--- config.mk ---
export PLATFORM = asap7
export DESIGN_NAME = upsampler_variable
export DESIGN_NICKNAME = d
export VERILOG_FILES = /design/src/rtl/upsampler_variable_pkg.sv /design/src/rtl/upsampler_variable.sv
export SDC_FILE = /design/constraint.sdc
export NUM_CORES = 1
export LEC_CHECK = 0
export ABC_CLOCK_PERIOD_IN_PS = 380
export BUFFER_PORTS_ARGS = -buffer_cell BUFx3_ASAP7_75t_R
export CAP_MARGIN = 15
export CORE_MARGIN = 1.2
export CORE_UTILIZATION = 53
export CORNER = TC
export CTS_CLUSTER_DIAMETER = 20
export DETAILED_ROUTE_END_ITERATION = 8
export PLACE_DENSITY_LB_ADDON = 0.08
export SETUP_SLACK_MARGIN = 5.0
export SYNTH_ARGS = -nofsm -noshare
export SYNTH_HDL_FRONTEND = slang
export SYNTH_SLANG_ARGS = --single-unit
export TNS_END_PERCENT = 100
--- constraint.sdc ---
# times in ps, capacitances in fF
create_clock -name clk -period 380 [get_ports clk]
set_clock_uncertainty 10 [all_clocks]
set_input_delay 19 -clock clk [delete_from_list [all_inputs] [get_ports clk]]
set_output_delay 19 -clock clk [all_outputs]
set_load 0.5 [all_outputs]
--- src/rtl/upsampler_variable_pkg.sv ---
// rtl/upsampler_variable_pkg.sv - shared types and constants for the variable-rate upsampler
package upsampler_variable_pkg;

    typedef enum logic {
        IDLE = 1'b0,
        EMIT = 1'b1
    } state_t;

    localparam int RATE_MIN = 1;

endpackage

--- src/rtl/upsampler_variable.sv ---
// rtl/upsampler_variable.sv - emits R beats per input sample, zero-stuffed or held
module upsampler_variable
    import upsampler_variable_pkg::*;
#(
    parameter int DATA_WIDTH_INP  = 8,
    parameter int DATA_WIDTH_RATE = 16,
    parameter int HOLD            = 0
) (
    input  logic                       clk,
    input  logic                       reset_n,
    input  logic [DATA_WIDTH_INP-1:0]  s_axis_in_tdata,
    input  logic                       s_axis_in_tvalid,
    output logic                       s_axis_in_tready,
    input  logic [DATA_WIDTH_RATE-1:0] s_axis_rate_tdata,
    input  logic                       s_axis_rate_tvalid,
    output logic [DATA_WIDTH_INP-1:0]  m_axis_out_tdata,
    output logic                       m_axis_out_tvalid,
    input  logic                       m_axis_out_tready
);

    localparam logic [DATA_WIDTH_RATE-1:0] RATE_ONE = DATA_WIDTH_RATE'(RATE_MIN);

    state_t                     state_q;
    logic [DATA_WIDTH_RATE-1:0] rate_buf_q;
    logic [DATA_WIDTH_RATE-1:0] phase_q;
    logic [DATA_WIDTH_INP-1:0]  sample_q;
    logic [DATA_WIDTH_INP-1:0]  data_q;
    logic                       valid_q;

    logic [DATA_WIDTH_RATE-1:0] rate_d;
    logic                       last_beat;
    logic                       in_hs;
    logic                       out_hs;

    // rate_buf_q is never zero, so rate_buf_q-1 is always a valid last phase
    always_comb begin
        rate_d           = (s_axis_rate_tdata == '0) ? RATE_ONE : s_axis_rate_tdata;
        last_beat        = (phase_q == (rate_buf_q - RATE_ONE));
        out_hs           = valid_q && m_axis_out_tready;
        s_axis_in_tready = reset_n && !s_axis_rate_tvalid &&
                           (!valid_q || (m_axis_out_tready && last_beat));
        in_hs            = s_axis_in_tvalid && s_axis_in_tready;
    end

    always_ff @(posedge clk or negedge reset_n) begin
        if (!reset_n) begin
            state_q    <= IDLE;
            rate_buf_q <= RATE_ONE;
            phase_q    <= '0;
            sample_q   <= '0;
            data_q     <= '0;
            valid_q    <= 1'b0;
        end else if (s_axis_rate_tvalid) begin
            rate_buf_q <= rate_d;
            state_q    <= IDLE;
            phase_q    <= '0;
            data_q     <= '0;
            valid_q    <= 1'b0;
        end else if (in_hs) begin
            // also covers the back-to-back case where beat R-1 retires this cycle
            state_q  <= EMIT;
            sample_q <= s_axis_in_tdata;
            data_q   <= s_axis_in_tdata;
            valid_q  <= 1'b1;
            phase_q  <= '0;
        end else if (out_hs) begin
            if (last_beat) begin
                state_q <= IDLE;
                valid_q <= 1'b0;
                phase_q <= '0;
            end else begin
                phase_q <= phase_q + RATE_ONE;
                data_q  <= (HOLD != 0) ? sample_q : '0;
            end
        end
    end

    assign m_axis_out_tdata  = data_q;
    assign m_axis_out_tvalid = valid_q;

endmodule
--- asap7_excerpts/config.mk ---
# From asap7/config.mk (excerpt)
# The design's config.mk overrides what is set with ?=.
export DONT_USE_CELLS          = *x1p*_ASAP7* *xp*_ASAP7*
export DONT_USE_CELLS          += SDF* ICG*
export MIN_ROUTING_LAYER       ?= M2
export MIN_CLK_ROUTING_LAYER   ?= M4
export MAX_ROUTING_LAYER       ?= M7
--- asap7_excerpts/tech.lef ---
# From asap7/lef/asap7_tech_1x_201209.lef (excerpt)
LAYER M1
  TYPE ROUTING ;
  DIRECTION VERTICAL ;
  PITCH 0.036 ;
  WIDTH 0.018 ;
END M1
LAYER M2
  TYPE ROUTING ;
  DIRECTION HORIZONTAL ;
  WIDTH 0.018 ;
  PITCH 0.045 0.036 ;
END M2
LAYER M3
  TYPE ROUTING ;
  DIRECTION VERTICAL ;
  PITCH 0.036 ;
  WIDTH 0.018 ;
END M3
LAYER M4
  TYPE ROUTING ;
  DIRECTION HORIZONTAL ;
  PITCH 0.048 ;
  WIDTH 0.024 ;
END M4
LAYER M5
  TYPE ROUTING ;
  DIRECTION VERTICAL ;
  PITCH 0.048 ;
  WIDTH 0.024 ;
END M5
LAYER M6
  TYPE ROUTING ;
  DIRECTION HORIZONTAL ;
  PITCH 0.064 ;
  WIDTH 0.032 ;
END M6
LAYER M7
  TYPE ROUTING ;
  DIRECTION VERTICAL ;
  PITCH 0.064 ;
  WIDTH 0.032 ;
  TYPE ROUTING ;
  DIRECTION VERTICAL ;
END M7
# From asap7/lef/asap7sc7p5t_28_R_1x_220121a.lef (excerpt)
SITE asap7sc7p5t
  CLASS CORE ;
  SIZE 0.054 BY 0.270 ;
END asap7sc7p5t
--- asap7_excerpts/setRC.tcl ---
# From asap7/setRC.tcl (excerpt)
# kohm/um and fF/um, for estimates until the routed wires are extracted.
set_layer_rc -layer M2 -resistance 4.62311E-02 -capacitance 1.84542E-01
set_layer_rc -layer M3 -resistance 3.63251E-02 -capacitance 1.53955E-01
set_layer_rc -layer M4 -resistance 2.03083E-02 -capacitance 1.89434E-01
set_layer_rc -layer M5 -resistance 1.93005E-02 -capacitance 1.71593E-01
set_layer_rc -layer M6 -resistance 1.18619E-02 -capacitance 1.76146E-01
set_layer_rc -layer M7 -resistance 1.25311E-02 -capacitance 1.47030E-01
set_wire_rc -signal -resistance 3.23151E-02 -capacitance 1.73323E-01
set_wire_rc -clock -resistance 5.13971E-02 -capacitance 1.44549E-01
--- asap7_excerpts/cells.lib ---
/* An excerpt, not the whole library; the values are those that the flow read. It holds, for a
   selection of cell families, the type with the most total area after synthesis (run 1). Some cells
   of the worst setup path after layout (run 1) are included. Delay tables are given for some arcs
   of that path, cut to the rows and columns near its slews and loads. Of an arc's conditions, only
   those that set its delay on the path are kept. All files have the units and conditions of the
   first. Other cells, attributes and tables are omitted. */
/* asap7/lib/NLDM/asap7sc7p5t_AO_RVT_TT_nldm_211120.lib.gz */
library (asap7sc7p5t_AO_RVT_TT_nldm_211120) {
  delay_model : table_lookup;
  capacitive_load_unit (1,ff);
  leakage_power_unit : "1pW";
  time_unit : "1ps";
  voltage_unit : "1V";
  nom_temperature : 25;
  nom_voltage : 0.7;
  operating_conditions (PVT_0P7V_25C) {
    process : 1;
    temperature : 25;
    voltage : 0.7;
  }
  cell (AO21x1_ASAP7_75t_R) {
    area : 0.08748;
    leakage_power () {
      value : 121.333;
    }
    pin (Y) {
      direction : output;
      function : "(A1 * A2) + (B)";
      max_capacitance : 46.08;
    }
    pin (A1) {
      direction : input;
      capacitance : 0.556025;
      rise_capacitance : 0.556025;
      fall_capacitance : 0.547479;
    }
    pin (A2) {
      direction : input;
      capacitance : 0.57002;
      rise_capacitance : 0.57002;
      fall_capacitance : 0.56961;
    }
    pin (B) {
      direction : input;
      capacitance : 0.570737;
      rise_capacitance : 0.56451;
      fall_capacitance : 0.570737;
    }
  }
}
/* asap7/lib/NLDM/asap7sc7p5t_INVBUF_RVT_TT_nldm_220122.lib.gz */
library (asap7sc7p5t_INVBUF_RVT_TT_nldm_211120) {
  lu_table_template (delay_template_7x7_x1) {
    variable_1 : input_net_transition;
    variable_2 : total_output_net_capacitance;
  }
  cell (BUFx3_ASAP7_75t_R) {
    area : 0.08748;
    pin (Y) {
      direction : output;
      function : "A";
      max_capacitance : 92.16;
      timing () {
        related_pin : "A";
        timing_sense : positive_unate;
        timing_type : combinational;
        cell_rise (delay_template_7x7_x1) {
          index_1 ("10, 20, 40");
          index_2 ("1.44, 2.88");
          values ( \
            "17.108, 19.5031", \
            "20.3993, 22.7706", \
            "25.6271, 28.069" \
          );
        }
      }
    }
    pin (A) {
      direction : input;
      capacitance : 0.62959;
      rise_capacitance : 0.62959;
      fall_capacitance : 0.629566;
    }
  }
}
/* asap7/lib/NLDM/asap7sc7p5t_SEQ_RVT_TT_nldm_220123.lib */
library (asap7sc7p5t_SEQ_RVT_TT_nldm_220123) {
  lu_table_template (delay_template_7x7) {
    variable_1 : input_net_transition;
    variable_2 : total_output_net_capacitance;
  }
  cell (DFFASRHQNx1_ASAP7_75t_R) {
    area : 0.37908;
    leakage_power () {
      value : 288.555;
    }
    pin (QN) {
      direction : output;
      function : "IQN";
      max_capacitance : 46.08;
      timing () {
        related_pin : "CLK";
        timing_sense : non_unate;
        timing_type : rising_edge;
        cell_rise (delay_template_7x7) {
          index_1 ("20, 40");
          index_2 ("2.88, 5.76, 11.52");
          values ( \
            "70.0939, 84.197, 108.496", \
            "75.668, 89.7751, 114.05" \
          );
        }
      }
    }
    pin (CLK) {
      direction : input;
      capacitance : 0.462899;
      rise_capacitance : 0.462899;
      fall_capacitance : 0.461096;
    }
    pin (D) {
      direction : input;
      capacitance : 0.561679;
      rise_capacitance : 0.561679;
      fall_capacitance : 0.558755;
    }
    pin (RESETN) {
      direction : input;
      capacitance : 0.73979;
      rise_capacitance : 0.73979;
      fall_capacitance : 0.737324;
    }
    pin (SETN) {
      direction : input;
      capacitance : 1.07945;
      rise_capacitance : 1.07724;
      fall_capacitance : 1.07945;
    }
    ff (IQN,IQNN) {
      clear : "!SETN";
      clocked_on : "CLK";
      next_state : "!D";
      preset : "!RESETN";
    }
  }
}
/* asap7/lib/NLDM/asap7sc7p5t_SIMPLE_RVT_TT_nldm_211120.lib.gz */
library (asap7sc7p5t_SIMPLE_RVT_TT_nldm_211120) {
  lu_table_template (delay_template_7x7_x1) {
    variable_1 : input_net_transition;
    variable_2 : total_output_net_capacitance;
  }
  cell (AND3x1_ASAP7_75t_R) {
    area : 0.08748;
    pin (Y) {
      direction : output;
      function : "(A * B * C)";
      max_capacitance : 46.08;
      timing () {
        related_pin : "A";
        timing_sense : positive_unate;
        timing_type : combinational;
        cell_rise (delay_template_7x7_x1) {
          index_1 ("5, 10, 20");
          index_2 ("1.44, 2.88, 5.76");
          values ( \
            "25.6856, 32.1542, 43.9193", \
            "27.0287, 33.423, 45.264", \
            "29.7847, 36.242, 48.0587" \
          );
        }
      }
      timing () {
        related_pin : "C";
        timing_sense : positive_unate;
        timing_type : combinational;
        cell_rise (delay_template_7x7_x1) {
          index_1 ("10, 20, 40");
          index_2 ("0.72, 1.44, 2.88");
          values ( \
            "24.2844, 28.0267, 34.4878", \
            "26.0358, 29.7683, 36.2138", \
            "28.9377, 32.7618, 39.3041" \
          );
        }
      }
    }
    pin (A) {
      direction : input;
      capacitance : 0.589755;
      rise_capacitance : 0.589102;
      fall_capacitance : 0.589755;
    }
    pin (B) {
      direction : input;
      capacitance : 0.553015;
      rise_capacitance : 0.553015;
      fall_capacitance : 0.541101;
    }
    pin (C) {
      direction : input;
      capacitance : 0.55229;
      rise_capacitance : 0.55229;
      fall_capacitance : 0.539277;
    }
  }
  cell (NOR2x1_ASAP7_75t_R) {
    area : 0.08748;
    leakage_power () {
      value : 82.0628;
    }
    pin (Y) {
      direction : output;
      function : "(!A * !B)";
      max_capacitance : 46.08;
    }
    pin (A) {
      direction : input;
      capacitance : 1.00136;
      rise_capacitance : 0.963743;
      fall_capacitance : 1.00136;
    }
    pin (B) {
      direction : input;
      capacitance : 1.01718;
      rise_capacitance : 1.01718;
      fall_capacitance : 1.01471;
    }
  }
  cell (OR2x2_ASAP7_75t_R) {
    area : 0.08748;
    pin (Y) {
      direction : output;
      function : "(A) + (B)";
      max_capacitance : 92.16;
      timing () {
        related_pin : "B";
        timing_sense : positive_unate;
        timing_type : combinational;
        cell_rise (delay_template_7x7_x1) {
          index_1 ("20, 40");
          index_2 ("1.44, 2.88");
          values ( \
            "22.9323, 26.2979", \
            "28.5069, 31.9444" \
          );
        }
      }
    }
    pin (A) {
      direction : input;
      capacitance : 0.506717;
      rise_capacitance : 0.495458;
      fall_capacitance : 0.506717;
    }
    pin (B) {
      direction : input;
      capacitance : 0.520764;
      rise_capacitance : 0.520764;
      fall_capacitance : 0.519559;
    }
  }
  cell (XNOR2x2_ASAP7_75t_R) {
    area : 0.16038;
    pin (Y) {
      direction : output;
      function : "(A * B) + (!A * !B)";
      max_capacitance : 92.16;
      timing () {
        related_pin : "A";
        timing_sense : positive_unate;
        timing_type : combinational;
        when : "B";
        cell_rise (delay_template_7x7_x1) {
          index_1 ("5, 10");
          index_2 ("1.44, 2.88");
          values ( \
            "22.3441, 26.115", \
            "23.5222, 27.2926" \
          );
        }
      }
    }
    pin (A) {
      direction : input;
      capacitance : 0.972655;
      rise_capacitance : 0.968393;
      fall_capacitance : 0.972655;
    }
    pin (B) {
      direction : input;
      capacitance : 0.940348;
      rise_capacitance : 0.940348;
      fall_capacitance : 0.83577;
    }
  }
}
# Yosys cells after proc, flatten, opt, wreduce, memory -nomap -nowiden
# Index checks and enable logic that the tools add are counted.
[totals]
latch_bits = 0
mem_bits_rw = 0
out_inout_bits = 10
memories = 0
regBits = 41
rom_bits = 0
[classes]
order_cmp = 0
reduce_logical = 13
bitwise = 0
add_sub_neg = 2
n_mux = 13
shifts = 0
eq_ne = 2
multipliers = 0
div_mod_pow = 0
[op_table]
columns = ["op", "count"]
rows = [
  ["$mux 16", 5],
  ["$mux 8", 4],
  ["$add 16x1->16 const B", 1],
  ["$eq 16x16->1", 1],
  ["$logic_not 16->1", 1],
  ["$sub 16x1->16 const B", 1],
  ["$reduce_bool 3->1", 2],
  ["$logic_and 1x1->1", 5],
  ["$mux 1", 4],
  ["$reduce_and 2->1", 2],
  ["$ne 3x2->1 const B", 1],
  ["$logic_not 1->1", 2],
  ["$logic_or 1x1->1", 1],
]

# Longest topological paths before layout
# Gate-level depths: netlist (run 1).
[logic_depth]
word_depth = 8
mapped_depth = 10
mapped_depth_nobuf = 7

# Worst setup path before layout (run 1)
# Ideal clock, no wire load.
[synth_timing]
kind = "reg-to-reg"
startpoint = "reg rate_buf_q[1]"
endpoint = "reg data_q[0], in the netlist m_axis_out_tdata[0]"
arrival_time_ps = 373.7
setup_slack_ps = -26.5
setup_time_ps = 22.8
required_ps = 347.2
stages_incl_launch_ff = 9
path_cell_list = "DFFASRHQNx1 -> AND4x1 -> AND3x1 -> XOR2x2 -> OR5x1 -> OR5x1 -> BUFx6f -> AOI211x1 -> AO32x1"
[synth_via]
elab_chain_len = 8
word_cells_on_any_way = 11
classes_between = "1 x add/sub; 2 x eq/ne; 2 x mux; 6 x reduce/logical"
[synth_rtl]
columns = ["element", "line_no", "rtl"]
rows = [
  ["start, declared", "upsampler_variable.sv:24", "logic [DATA_WIDTH_RATE-1:0] rate_buf_q;"],
  ["start signal, assigned", "upsampler_variable.sv:54", "rate_buf_q <= rate_d;"],
  ["$sub 16x1->16 (*)", "upsampler_variable.sv:38", "last_beat = (phase_q == (rate_buf_q - RATE_ONE));"],
  ["$eq 16x16->1 (*)", "upsampler_variable.sv:38", ""],
  ["$logic_and 1x1->1", "upsampler_variable.sv:41", "(!valid_q || (m_axis_out_tready && last_beat));"],
  ["$logic_or 1x1->1", "upsampler_variable.sv:41", ""],
  ["$logic_and 1x1->1", "upsampler_variable.sv:40", "s_axis_in_tready = reset_n && !s_axis_rate_tvalid &&"],
  ["$logic_and 1x1->1", "upsampler_variable.sv:42", "in_hs = s_axis_in_tvalid && s_axis_in_tready;"],
  ["$ne 3x2->1 (no line) (tied with other cells)", "-", ""],
  ["$reduce_and 2->1 (no line) or $mux 8 (tied branches)", "-", ""],
  ["end signal, assigned", "upsampler_variable.sv:63", "data_q <= s_axis_in_tdata;"],
  ["end signal, assigned", "upsampler_variable.sv:73", "data_q <= (HOLD != 0) ? sample_q : '0;"],
  ["end, declared", "upsampler_variable.sv:27", "logic [DATA_WIDTH_INP-1:0] data_q;"],
]
# Every way passes the cells marked *; elsewhere a longest branch is shown, timed or not.
# A chain may end at the register's enable or synchronous reset.

# Worst setup path in the final report (run 1)
[layout_timing]
startpoint = "reg rate_buf_q[2]"
endpoint = "out s_axis_in_tready"
[layout_via]
elab_chain_len = 5
[layout_rtl]
columns = ["element", "line_no", "rtl"]
rows = [
  ["$sub 16x1->16", "upsampler_variable.sv:38", ""],
  ["$eq 16x16->1", "upsampler_variable.sv:38", ""],
  ["$logic_and 1x1->1", "upsampler_variable.sv:41", ""],
  ["$logic_or 1x1->1", "upsampler_variable.sv:41", ""],
  ["$logic_and 1x1->1", "upsampler_variable.sv:40", ""],
  ["end, declared", "upsampler_variable.sv:13", "output logic s_axis_in_tready,"],
]
# Every way passes these cells.

# Cells and area after synthesis (run 1), for the excerpt's cell types
[synth_cells_by_type]
columns = ["cell", "count", "area_um2"]
rows = [
  ["DFFASRHQNx1", 41, 15.542],
  ["NOR2x1", 27, 2.362],
  ["AO21x1", 26, 2.274],
  ["AND3x1", 17, 1.487],
  ["XNOR2x2", 9, 1.443],
  ["OR2x2", 5, 0.437],
  ["BUFx3", 3, 0.262],
  ["types not in the excerpt (32)", 165, 18.706],
  ["total", 293, 42.515],
]

# Worst setup path after layout (run 1), arc by arc
# Loads are pin plus wire capacitance. Wire resistance can move a delay away from a plain table lookup.
[layout_path_start]
kind = "reg-to-output"
launch_clk_at_ps = 54.5
[layout_path_arcs]
columns = ["cell", "arc", "edge_in_out", "input_wire_delay_ps", "in_slew_ps", "output_load_fF", "arc_delay_ps"]
rows = [
  ["DFFASRHQNx1", "CLK -> QN", "rise -> rise", 0.0, 39.8, 4.67, 84.0],
  ["AND5x2", "A -> Y", "rise -> rise", 1.0, 57.1, 1.87, 43.7],
  ["AND3x1", "A -> Y", "rise -> rise", 0.3, 18.9, 1.57, 30.0],
  ["BUFx3", "A -> Y", "rise -> rise", 0.2, 20.2, 1.16, 20.0],
  ["XNOR2x2", "A -> Y", "rise -> rise", 0.1, 8.1, 1.04, 22.0],
  ["AND5x1", "D -> Y", "rise -> rise", 0.2, 10.7, 0.66, 40.5],
  ["AND5x1", "A -> Y", "rise -> rise", 0.1, 15.9, 1.35, 39.5],
  ["OR2x2", "B -> Y", "rise -> rise", 0.2, 21.5, 1.57, 23.6],
  ["AND3x1", "C -> Y", "rise -> rise", 0.1, 12.4, 0.65, 24.3],
  ["BUFx3", "A -> Y", "rise -> rise", 0.0, 12.4, 0.82, 16.9],
]
[layout_path_end]
arrival_time_ps = 401.0
required_ps = 351.0
setup_slack_ps = -50.0

==> metrics.txt, run 1 <==
run status finished with violations; critical path class reg2out; Post-Syn Area between 40 and 50 sq um; PD cells around 4600 nW/um^2; top_reg_cell synth DFFASRHQNx1; Yosys reg bits 41; Fmax achieved between 2 and 2.5 GHz; max_slew headroom 0.5168; Hold Crit Depth 4; max-cap viol count 0; die height about 11 um; DR iter-0 viols about 130; Vias roughly 3,700; max-slew violations 0; min Tclk post-route 430.0 ps; Synth Area per Inst approximately 0.15 sq um; Final GP Congestion roughly 0.56; TritonCTS Buffers 5; die boundary width approximately 11 um; Seq/Total Area, Yosys 0.3656; final hold vios 0; Net count, final 519; Logic pwr share 0.398; Worst Max-Slew Pin Slew between 150 and 200 ps; crit-path cells AND5x2 -> AND3x1 -> BUFx3 -> XNOR2x2 -> AND5x1 -> AND5x1 -> OR2x2 -> AND3x1 -> BUFx3; routed wl M3 566 um; IO Port Bufs 38; latest clock arrival within the worst-skew pair ~55 ps; r2r setup slk -46 ps; failing checks negative setup slack; Final Power 0.2770 mW; All-Layer GR Usage 0.1001; arrival time at the worst endpoint ~400 ps; Initial Util 0.5523; CP startpoint rate_buf_q[2]$_DFFE_PN0P_; leading post-synthesis cells by cell area DFFASRHQNx1, NOR2x1, AO21x1, XOR2x2, AO31x2; Placed Instances 464; H-tree levels 2; Worst R2R Path Depth 11; top cell type's share of synthesized area 0.3656; share of layout cells above drive strength 1 0.4786; row cnt 32; die area about 130 sq um; drc violations 0; total grt overflow 0; Synth area leader DFFASRHQNx1; WL/cell 1.910 um; Worst path max stage delay between 80 and 90 ps; CTS sink count between 40 and 50; ant diodes 0; Startpoint Class register; post-route ant nets 0; Clk pin slew, worst setup/hold paths roughly 40 ps; Post-DP HPWL 708.4 um; Post-Layout Cell Count between 500 and 600; final setup fails 26; Hold/Removal Path Class in2reg; VDD IR-drop max approximately 0.0017 V; Syn-to-layout area delta 41.05%; RSZ-0062 raised after global routing yes; largest net degree at the start of global routing 31; DRT Pass-1 Iters 3; Ports 39; placed inst area roughly 52 sq um; CP required between 300 and 400 ps; Worst Setup End Kind output port; clock root cell BUFx2; dpl ws -17.64 ps; Net Sw Power between 0.09 and 0.1 mW; wire length on M4 ~100 um; clock buffer depth 2; Slowest-stage cell, CP DFFASRHQNx1; Synth async-reset ratio 1.000; reg2reg start rate_buf_q[1]$_DFFE_PN0P_; Syn Inst Count between 200 and 300; core area 76.98 sq um; first-pass GRT wire length between 1500 and 2000 um; final critical-path share of the clock period 1.132; PnR worst setup slack -49.98 ps; Clk network pwr share 0.246; routed wire length roughly 1100 um; leakage around 48 nW; DR vias/cell 6.750; WL M2 362 um; CTS tree built; switching share of total power 0.3579; Yosys cell types 39; vias in the first global route between 3,000 and 4,000; final instance area 59.97 sq um; Hold Crit Start s_axis_in_tdata[0]; largest fanout on the critical path 5; Int Power around 0.18 mW; Reg power frac 0.356; synth warn 1
-- critical path, delay by kind of cell, from the launching register on --
family / cells / cell delay, ps
buffers and inverters: 2 / 37
DFF: 1 / 84
xor gates and xnor gates: 1 / 22
and+or+nand+nor: 6 / 202
-- cell usage after synthesis, drive strengths merged, types with 7 or more instances --
cell type and n:
NOR2 27, AND5 8, AND4 8, AO22 7, AND3 19, BUF 15, OR5 8, OR3 10
AO31 8, XOR2 15, INV 32, DFFASRHQN 41, AO21 26, AO32 14, XNOR2 12
-- per-stage QoR --
step,TNS [ps],hold WS [ps],util
floorplan,-96.14,-17.67,-
global placement,-152.2,16.46,0.6752
detailed placement,-208.9,17.14,0.6752
CTS,-708.6,0.1113,0.7545
global route,-1042,-0.4684,0.7790
finish,-896.0,2.760,0.7790
-- cell usage in the layout, fill, tap and decap left out, drive strengths merged, types with 7 or more instances in the layout --
master,count
AND2,7
AND3,19
AND4,8
AND5,8
AO21,26
AO22,7
AO31,8
AO32,14
BUF,171
DFFASRHQN,41
INV,33
NOR2,27
OR3,10
OR5,8
TIEHI,41
XNOR2,12
XOR2,15
-- final timing paths --
path	end
max	s_axis_in_tready
min	m_axis_out_tdata[0]$_DFFE_PN0P_
max reg2reg	phase_q[11]$_DFFE_PN0P_
min reg2reg	m_axis_out_tdata[4]$_DFFE_PN0P_
max in group asynchronous	rate_buf_q[0]$_DFFE_PN1P_
min in group asynchronous	m_axis_out_tdata[3]$_DFFE_PN0P_
-- flip-flops by register name, indices dropped and copies added (netlist names) --
| signal | count |
|---|---|
| m_axis_out_tvalid | 1 |
| phase_q | 16 |
| m_axis_out_tdata | 8 |
| rate_buf_q | 16 |
-- metal layers --
layer / vias up / share of wire / global-route usage
M4: 23 / 0.097 / 0.02635
M5: 0 / 0.025 / 0.01709
M3: 228 / 0.53 / 0.2198
M7: - / 0 / 0
M2: 2082 / 0.34 / 0.2199
M1: 1413 / - / -
M6: 0 / 0 / 0
-- layout make-up --
cell class / count / area [sq um]
Fill cell: 354 / 17.01
Timing Repair Buffer: 164 / 14.01
Clock buffer: 7 / 0.6124
Inverter: 32 / 1.400
Multi-Input combinational cell: 205 / 24.67
Sequential cell: 41 / 15.54
Tie cell: 41 / 1.793
Tap cell: 64 / 1.866
Clock inverter: 1 / 0.07290
-- power by group through the flow --
stage          sequential, mW  clock [mW]  combinational, mW
6_report               0.0986      0.0682              0.110
5_1_grt                0.0990      0.0722              0.115
4_1_cts                0.0984      0.0687              0.104
3_5_place_dp            0.102           0             0.0902
3_3_place_gp            0.101           0             0.0895
2_1_floorplan           0.101           0             0.0598
-- cells by family after synthesis --
logic type	share of synthesized area
AO/OA/AOI/OAI	0.2222
buffers and inverters	0.06859
XOR/XNOR	0.1032
AND/OR/NAND/NOR	0.2394
flip-flops	0.3656
other	0.001029
-- what timing repair did --
item / in CTS / in global routing
pin swaps: 9 / 8
setup buffers: 8 / 2
cloned: 1 / 1
endpoints found under the hold margin: 43 / 12
resized for setup: 6 / 14
setup endpoints to repair: 24 / 26
hold buffers: 59 / 12
Note: power is estimated with default switching activity, not from simulation.
==> inputs of run 2 (changes only) <==
--- a/config.mk
+++ b/config.mk
@@ -15,6 +15,7 @@
 export DETAILED_ROUTE_END_ITERATION = 8
 export PLACE_DENSITY_LB_ADDON = 0.08
 export SETUP_SLACK_MARGIN = 5.0
+export SLEW_MARGIN = 30
 export SYNTH_ARGS = -nofsm -noshare
 export SYNTH_HDL_FRONTEND = slang
 export SYNTH_SLANG_ARGS = --single-unit
==> constraint.sdc (replaced) <==
# times in ps, capacitances in fF
create_clock -name clk -period 380 [get_ports clk]
set_clock_uncertainty 10 [all_clocks]
set_input_delay 76 -clock clk [delete_from_list [all_inputs] [get_ports clk]]
set_output_delay 76 -clock clk [all_outputs]
set_load 0.5 [all_outputs]
==> metrics.txt, run 2 (synthesized netlist as in run 1, its figures left out) <==
run status finished with violations; failing checks negative setup slack; clock buffer depth 2; r2r endpoint phase_q[12]$_DFFE_PN0P_; Post-DP HPWL approximately 720 um; die height between 10 and 15 um; final instance area 55.90 sq um; core area a little under 80 sq um; leakage roughly 46 nW; die area roughly 130 sq um; Final GP Congestion 0.5508; Hold WS approximately 17 ps; WL/cell ~1.9 um; Startpoint Class register; final critical-path share of the clock period 1.258; Post-Layout Cell Count 495; Slowest-stage cell, CP DFFASRHQNx1; share of layout cells above drive strength 1 0.4037; DRT Pass-1 Iters 5; Worst path max stage delay between 70 and 80 ps; Hold/Removal Path Class in2async; Worst Setup End Kind output port; Clk pin slew, worst setup/hold paths about 40 ps; drc violations 0; CTS sink count 41; CP startpoint rate_buf_q[6]$_DFFE_PN0P_; TritonCTS Buffers 5; setup TNS -867.9 ps; max_slew headroom 0.6446; routed wl M3 about 460 um; max-slew violations 0; wire length on M4 87 um; DR vias/cell around 6.8; Initial Util 0.5523; post-route ant nets 0; crit-path cells BUFx3 -> AND4x1 -> AND3x4 -> XNOR2x2 -> AND5x1 -> AND5x1 -> OR2x2 -> AND3x1 -> BUFx3; Fmax achieved around 2.1 GHz; r2r setup slk -39 ps; CP required roughly 290 ps; largest fanout on the critical path 4; critical path class reg2out; final hold vios 0; die boundary width around 11 um; Worst R2R Path Depth 12; most frequent cells in the layout BUFx3, DFFASRHQNx1, TIEHIx1, INVx1, NOR2x1; PnR worst setup slack -98.07 ps; uppermost layer routed M5; Multi-input gate area around 25 sq um; All-Layer GR Usage 0.08887; reg2reg start rate_buf_q[6]$_DFFE_PN0P_; fillers approximately 400; first-pass GRT wire length 1469 um; IO Port Bufs 38; Vias around 3,400; PD cells about 4700 nW/um^2; routed wire length between 900 and 1000 um; ant diodes 0; Final Power 0.2621 mW; largest net degree at the start of global routing 36; final setup fails 26; WL M2 between 300 and 400 um; Net count, final 460; placed inst area about 54 sq um; CTS tree built; latest clock arrival within the worst-skew pair around 56 ps; vias in the first global route 3,197; row cnt 32; Syn-to-layout area delta 31.48%; DR iter-0 viols between 90 and 100; commonest non-fill, non-tap cell in the layout BUFx3; min Tclk post-route between 400 and 500 ps; Reg area ~16 sq um; Ports 39; H-tree levels 2; RSZ-0062 raised after global routing yes; arrival time at the worst endpoint around 400 ps; clock root cell BUFx2; Worst Max-Slew Pin Slew about 110 ps; total grt overflow 0; Placed Instances approximately 480; Worst Setup EP s_axis_in_tready; VDD IR-drop max between 0.0015 and 0.002 V; max-cap viol count 0
[run 2: area by class of cell]
type | instances | share of cell area
clock buffer | 6 | 0.01017
sequential | 41 | 0.2780
timing repair buffer | 105 | 0.1797
multi-input combinational | 205 | 0.4403
tie | 41 | 0.03208
tap | 64 | 0.03339
clock inverter | 1 | 0.001304
inverter | 32 | 0.02504
[run 2: how the worst min path moves through the flow]
stage,endpoint,slack (ps),cells after the start
after floorplan,rate_buf_q[0]$_DFFE_PN1P_,39,0
after CTS,m_axis_out_tdata[4]$_DFFE_PN0P_,0.1,1
final,m_axis_out_tdata[3]$_DFFE_PN0P_,17,2
after global placement,m_axis_out_tdata[6]$_DFFE_PN0P_,58,2
after detailed placement,m_axis_out_tdata[7]$_DFFE_PN0P_,58,2
after global routing,m_axis_out_tdata[3]$_DFFE_PN0P_,13,2
[run 2: worst max-delay path: cells and delay by family (launching register included)]
kind | cells | cell delay [ps]
AND/OR/NAND/NOR | 6 | 191
flip-flops | 1 | 78
buffers and inverters | 2 | 45
XOR/XNOR | 1 | 23
[run 2: repair_timing]
item | in CTS | in global routing
pin swaps | 10 | 6
hold buffers | 0 | 1
hold endpoints to repair | 0 | 6
setup endpoints to repair | 26 | 26
cloned | 1 | 0
resized for setup | 14 | 4
setup buffers | 4 | 0
[run 2: through the flow]
stage / util / setup WS [ps]
6_report: 0.7261 / -98.07
5_1_grt: 0.7261 / -110.2
4_1_cts: 0.7220 / -97.75
3_5_place_dp: 0.6964 / -35.24
3_3_place_gp: 0.6964 / -32.52
2_1_floorplan: - / -19.88
[run 2: routing by layer]
| layer | global-route usage | up-vias |
|---|---|---|
| M1 | - | 1294 |
| M2 | 0.2001 | 1848 |
| M3 | 0.1882 | 207 |
| M4 | 0.02127 | 27 |
| M5 | 0.02137 | 0 |
| M6 | 0 | 0 |
| M7 | 0 | - |
[run 2: where the power goes]
part	switching, mW	total, mW	leakage, nW	internal [mW]
Combinational	0.0445	0.0961	38.8	0.0515
Sequential	0.00731	0.0981	6.37	0.0908
Clock	0.0423	0.0679	0.725	0.0256
==> inputs of run 3 (changes only) <==
--- a/config.mk
+++ b/config.mk
@@ -15,6 +15,7 @@
 export DETAILED_ROUTE_END_ITERATION = 8
 export PLACE_DENSITY_LB_ADDON = 0.08
 export SETUP_SLACK_MARGIN = 5.0
+export SKIP_LAST_GASP = 1
 export SLEW_MARGIN = 30
 export SYNTH_ARGS = -nofsm -noshare
 export SYNTH_HDL_FRONTEND = slang
==> metrics.txt, run 3 (synthesized netlist as in run 1, its figures left out) <==
run status finished with violations; failing checks negative setup slack; die height 11.36 um; Syn-to-layout area delta 31.48%; Worst Max-Slew Pin Slew roughly 110 ps; GR Util M4 0.02127; Multi-input gate area approximately 25 sq um; CTS tree built; core area between 70 and 80 sq um; leakage around 46 nW; final setup fails 26; latest clock arrival within the worst-skew pair approximately 55 ps; Fmax achieved around 2.1 GHz; arrival time at the worst endpoint roughly 390 ps; row cnt 32; DRT Pass-1 Iters 4; Post-Layout Cell Count 495; Net count, final 460; CP required about 290 ps; ant diodes 0; PD cells around 4700 nW/um^2; M2 Track Usage GR 0.2001; dpl ws -35.24 ps; Reg area about 16 sq um; WL/cell 1.853 um; CTS sink count between 40 and 50; r2r setup slk -40 ps; TritonCTS Buffers 5; share of layout cells above drive strength 1 0.4037; setup TNS -868.1 ps; All-Layer GR Usage 0.08887; DR iter-0 viols 99; max-slew violations 0; Worst R2R Path Depth 12; first-pass GRT wire length between 1000 and 1500 um; final hold vios 0; Post-DP HPWL 721.5 um; IO Port Bufs 38; routed wl M3 about 460 um; H-tree levels 2; commonest non-fill, non-tap cell in the layout BUFx3; Vias around 3,400; vias in the first global route 3,197; reg2reg start rate_buf_q[6]$_DFFE_PN0P_; fillers ~410; Worst Setup End Kind output port; drc violations 0; Final Power 0.2620 mW; final critical-path share of the clock period 1.258; DR vias/cell between 6 and 7; total grt overflow 0; r2r endpoint phase_q[12]$_DFFE_PN0P_; die area 129.0 sq um; die boundary width around 11 um; wire length on M4 around 85 um; clock buffer depth 2; post-route ant nets 0; PnR worst setup slack -97.90 ps; Clk pin slew, worst setup/hold paths between 30 and 40 ps; Hold/Removal Path Class in2async; most frequent cells in the layout BUFx3, DFFASRHQNx1, TIEHIx1, INVx1, NOR2x1; min Tclk post-route 477.9 ps; critical path class reg2out; routed wire length 917 um; Ports 39; VDD IR-drop max about 0.0016 V; Initial Util 0.5523; Startpoint Class register; max_slew headroom 0.6419; max-cap viol count 0; clock root cell BUFx2; GRT busiest layer M2; Placed Instances between 400 and 500; Final GP Congestion 0.5508; WL M2 340 um; M3 usage 0.1882; RSZ-0062 raised after global routing yes; largest fanout on the critical path 4; largest net degree at the start of global routing 36
run 3: cell counts in the layout (fill, tap and decap cells not counted):
No cell type changed its count.
run 3: per-stage QoR:
stage / util / hold slack, ps / instance area (sq um)
after floorplan: - / 39.33 / 44.28
after global placement: 0.6964 / 57.51 / 53.61
after detailed placement: 0.6964 / 58.01 / 53.61
after CTS: 0.7220 / 0.1432 / 55.58
after global routing: 0.7261 / 13.02 / 55.90
final: 0.7261 / 16.93 / 55.90
run 3: worst max-delay path by stage:
stage,from,endpoint,slack [ps],depth (start not counted)
floorplan,rate_buf_q[0]$_DFFE_PN1P_,s_axis_in_tready,-20,7
global placement,rate_buf_q[4]$_DFFE_PN0P_,s_axis_in_tready,-33,8
detailed placement,rate_buf_q[4]$_DFFE_PN0P_,s_axis_in_tready,-35,8
CTS,rate_buf_q[6]$_DFFE_PN0P_,s_axis_in_tready,-98,9
global route,rate_buf_q[6]$_DFFE_PN0P_,s_axis_in_tready,-111,10
finish,rate_buf_q[6]$_DFFE_PN0P_,s_axis_in_tready,-98,9
run 3: worst max-delay path: stages (launching register included):
cell         delay (ps)
DFFASRHQNx1          78
BUFx3                27
AND4x1               33
AND3x4               28
XNOR2x2              23
AND5x1               41
AND5x1               41
OR2x2                24
AND3x1               25
BUFx3                18
run 3: cell type report:
cell class / instances / area share
Tap cell: 64 / 0.03339
Sequential cell: 41 / 0.2780
Clock inverter: 1 / 0.001304
Timing Repair Buffer: 105 / 0.1797
Multi-Input combinational cell: 205 / 0.4403
Inverter: 32 / 0.02504
Tie cell: 41 / 0.03208
Clock buffer: 6 / 0.01017
run 3: where the power goes:
part	total [mW]	internal (mW)	leakage, nW	switching, mW
registers	0.0981	0.0908	6.37	0.00730
clock network	0.0678	0.0256	0.725	0.0422
logic	0.0961	0.0515	38.8	0.0446
run 3: layer usage:
metal | vias up | part of all wire
M7 | - | 0
M6 | 0 | 0
M2 | 1857 | 0.37
M1 | 1294 | -
M3 | 202 | 0.50
M4 | 26 | 0.093
M5 | 0 | 0.033
run 3: what timing repair did:
item,CTS,global route
pin swaps,10,4
gates cloned,1,0
hold endpoints to repair,0,6
resized for setup,14,4
hold buffers,0,1
setup buffers,4,0
setup endpoints to repair,26,26
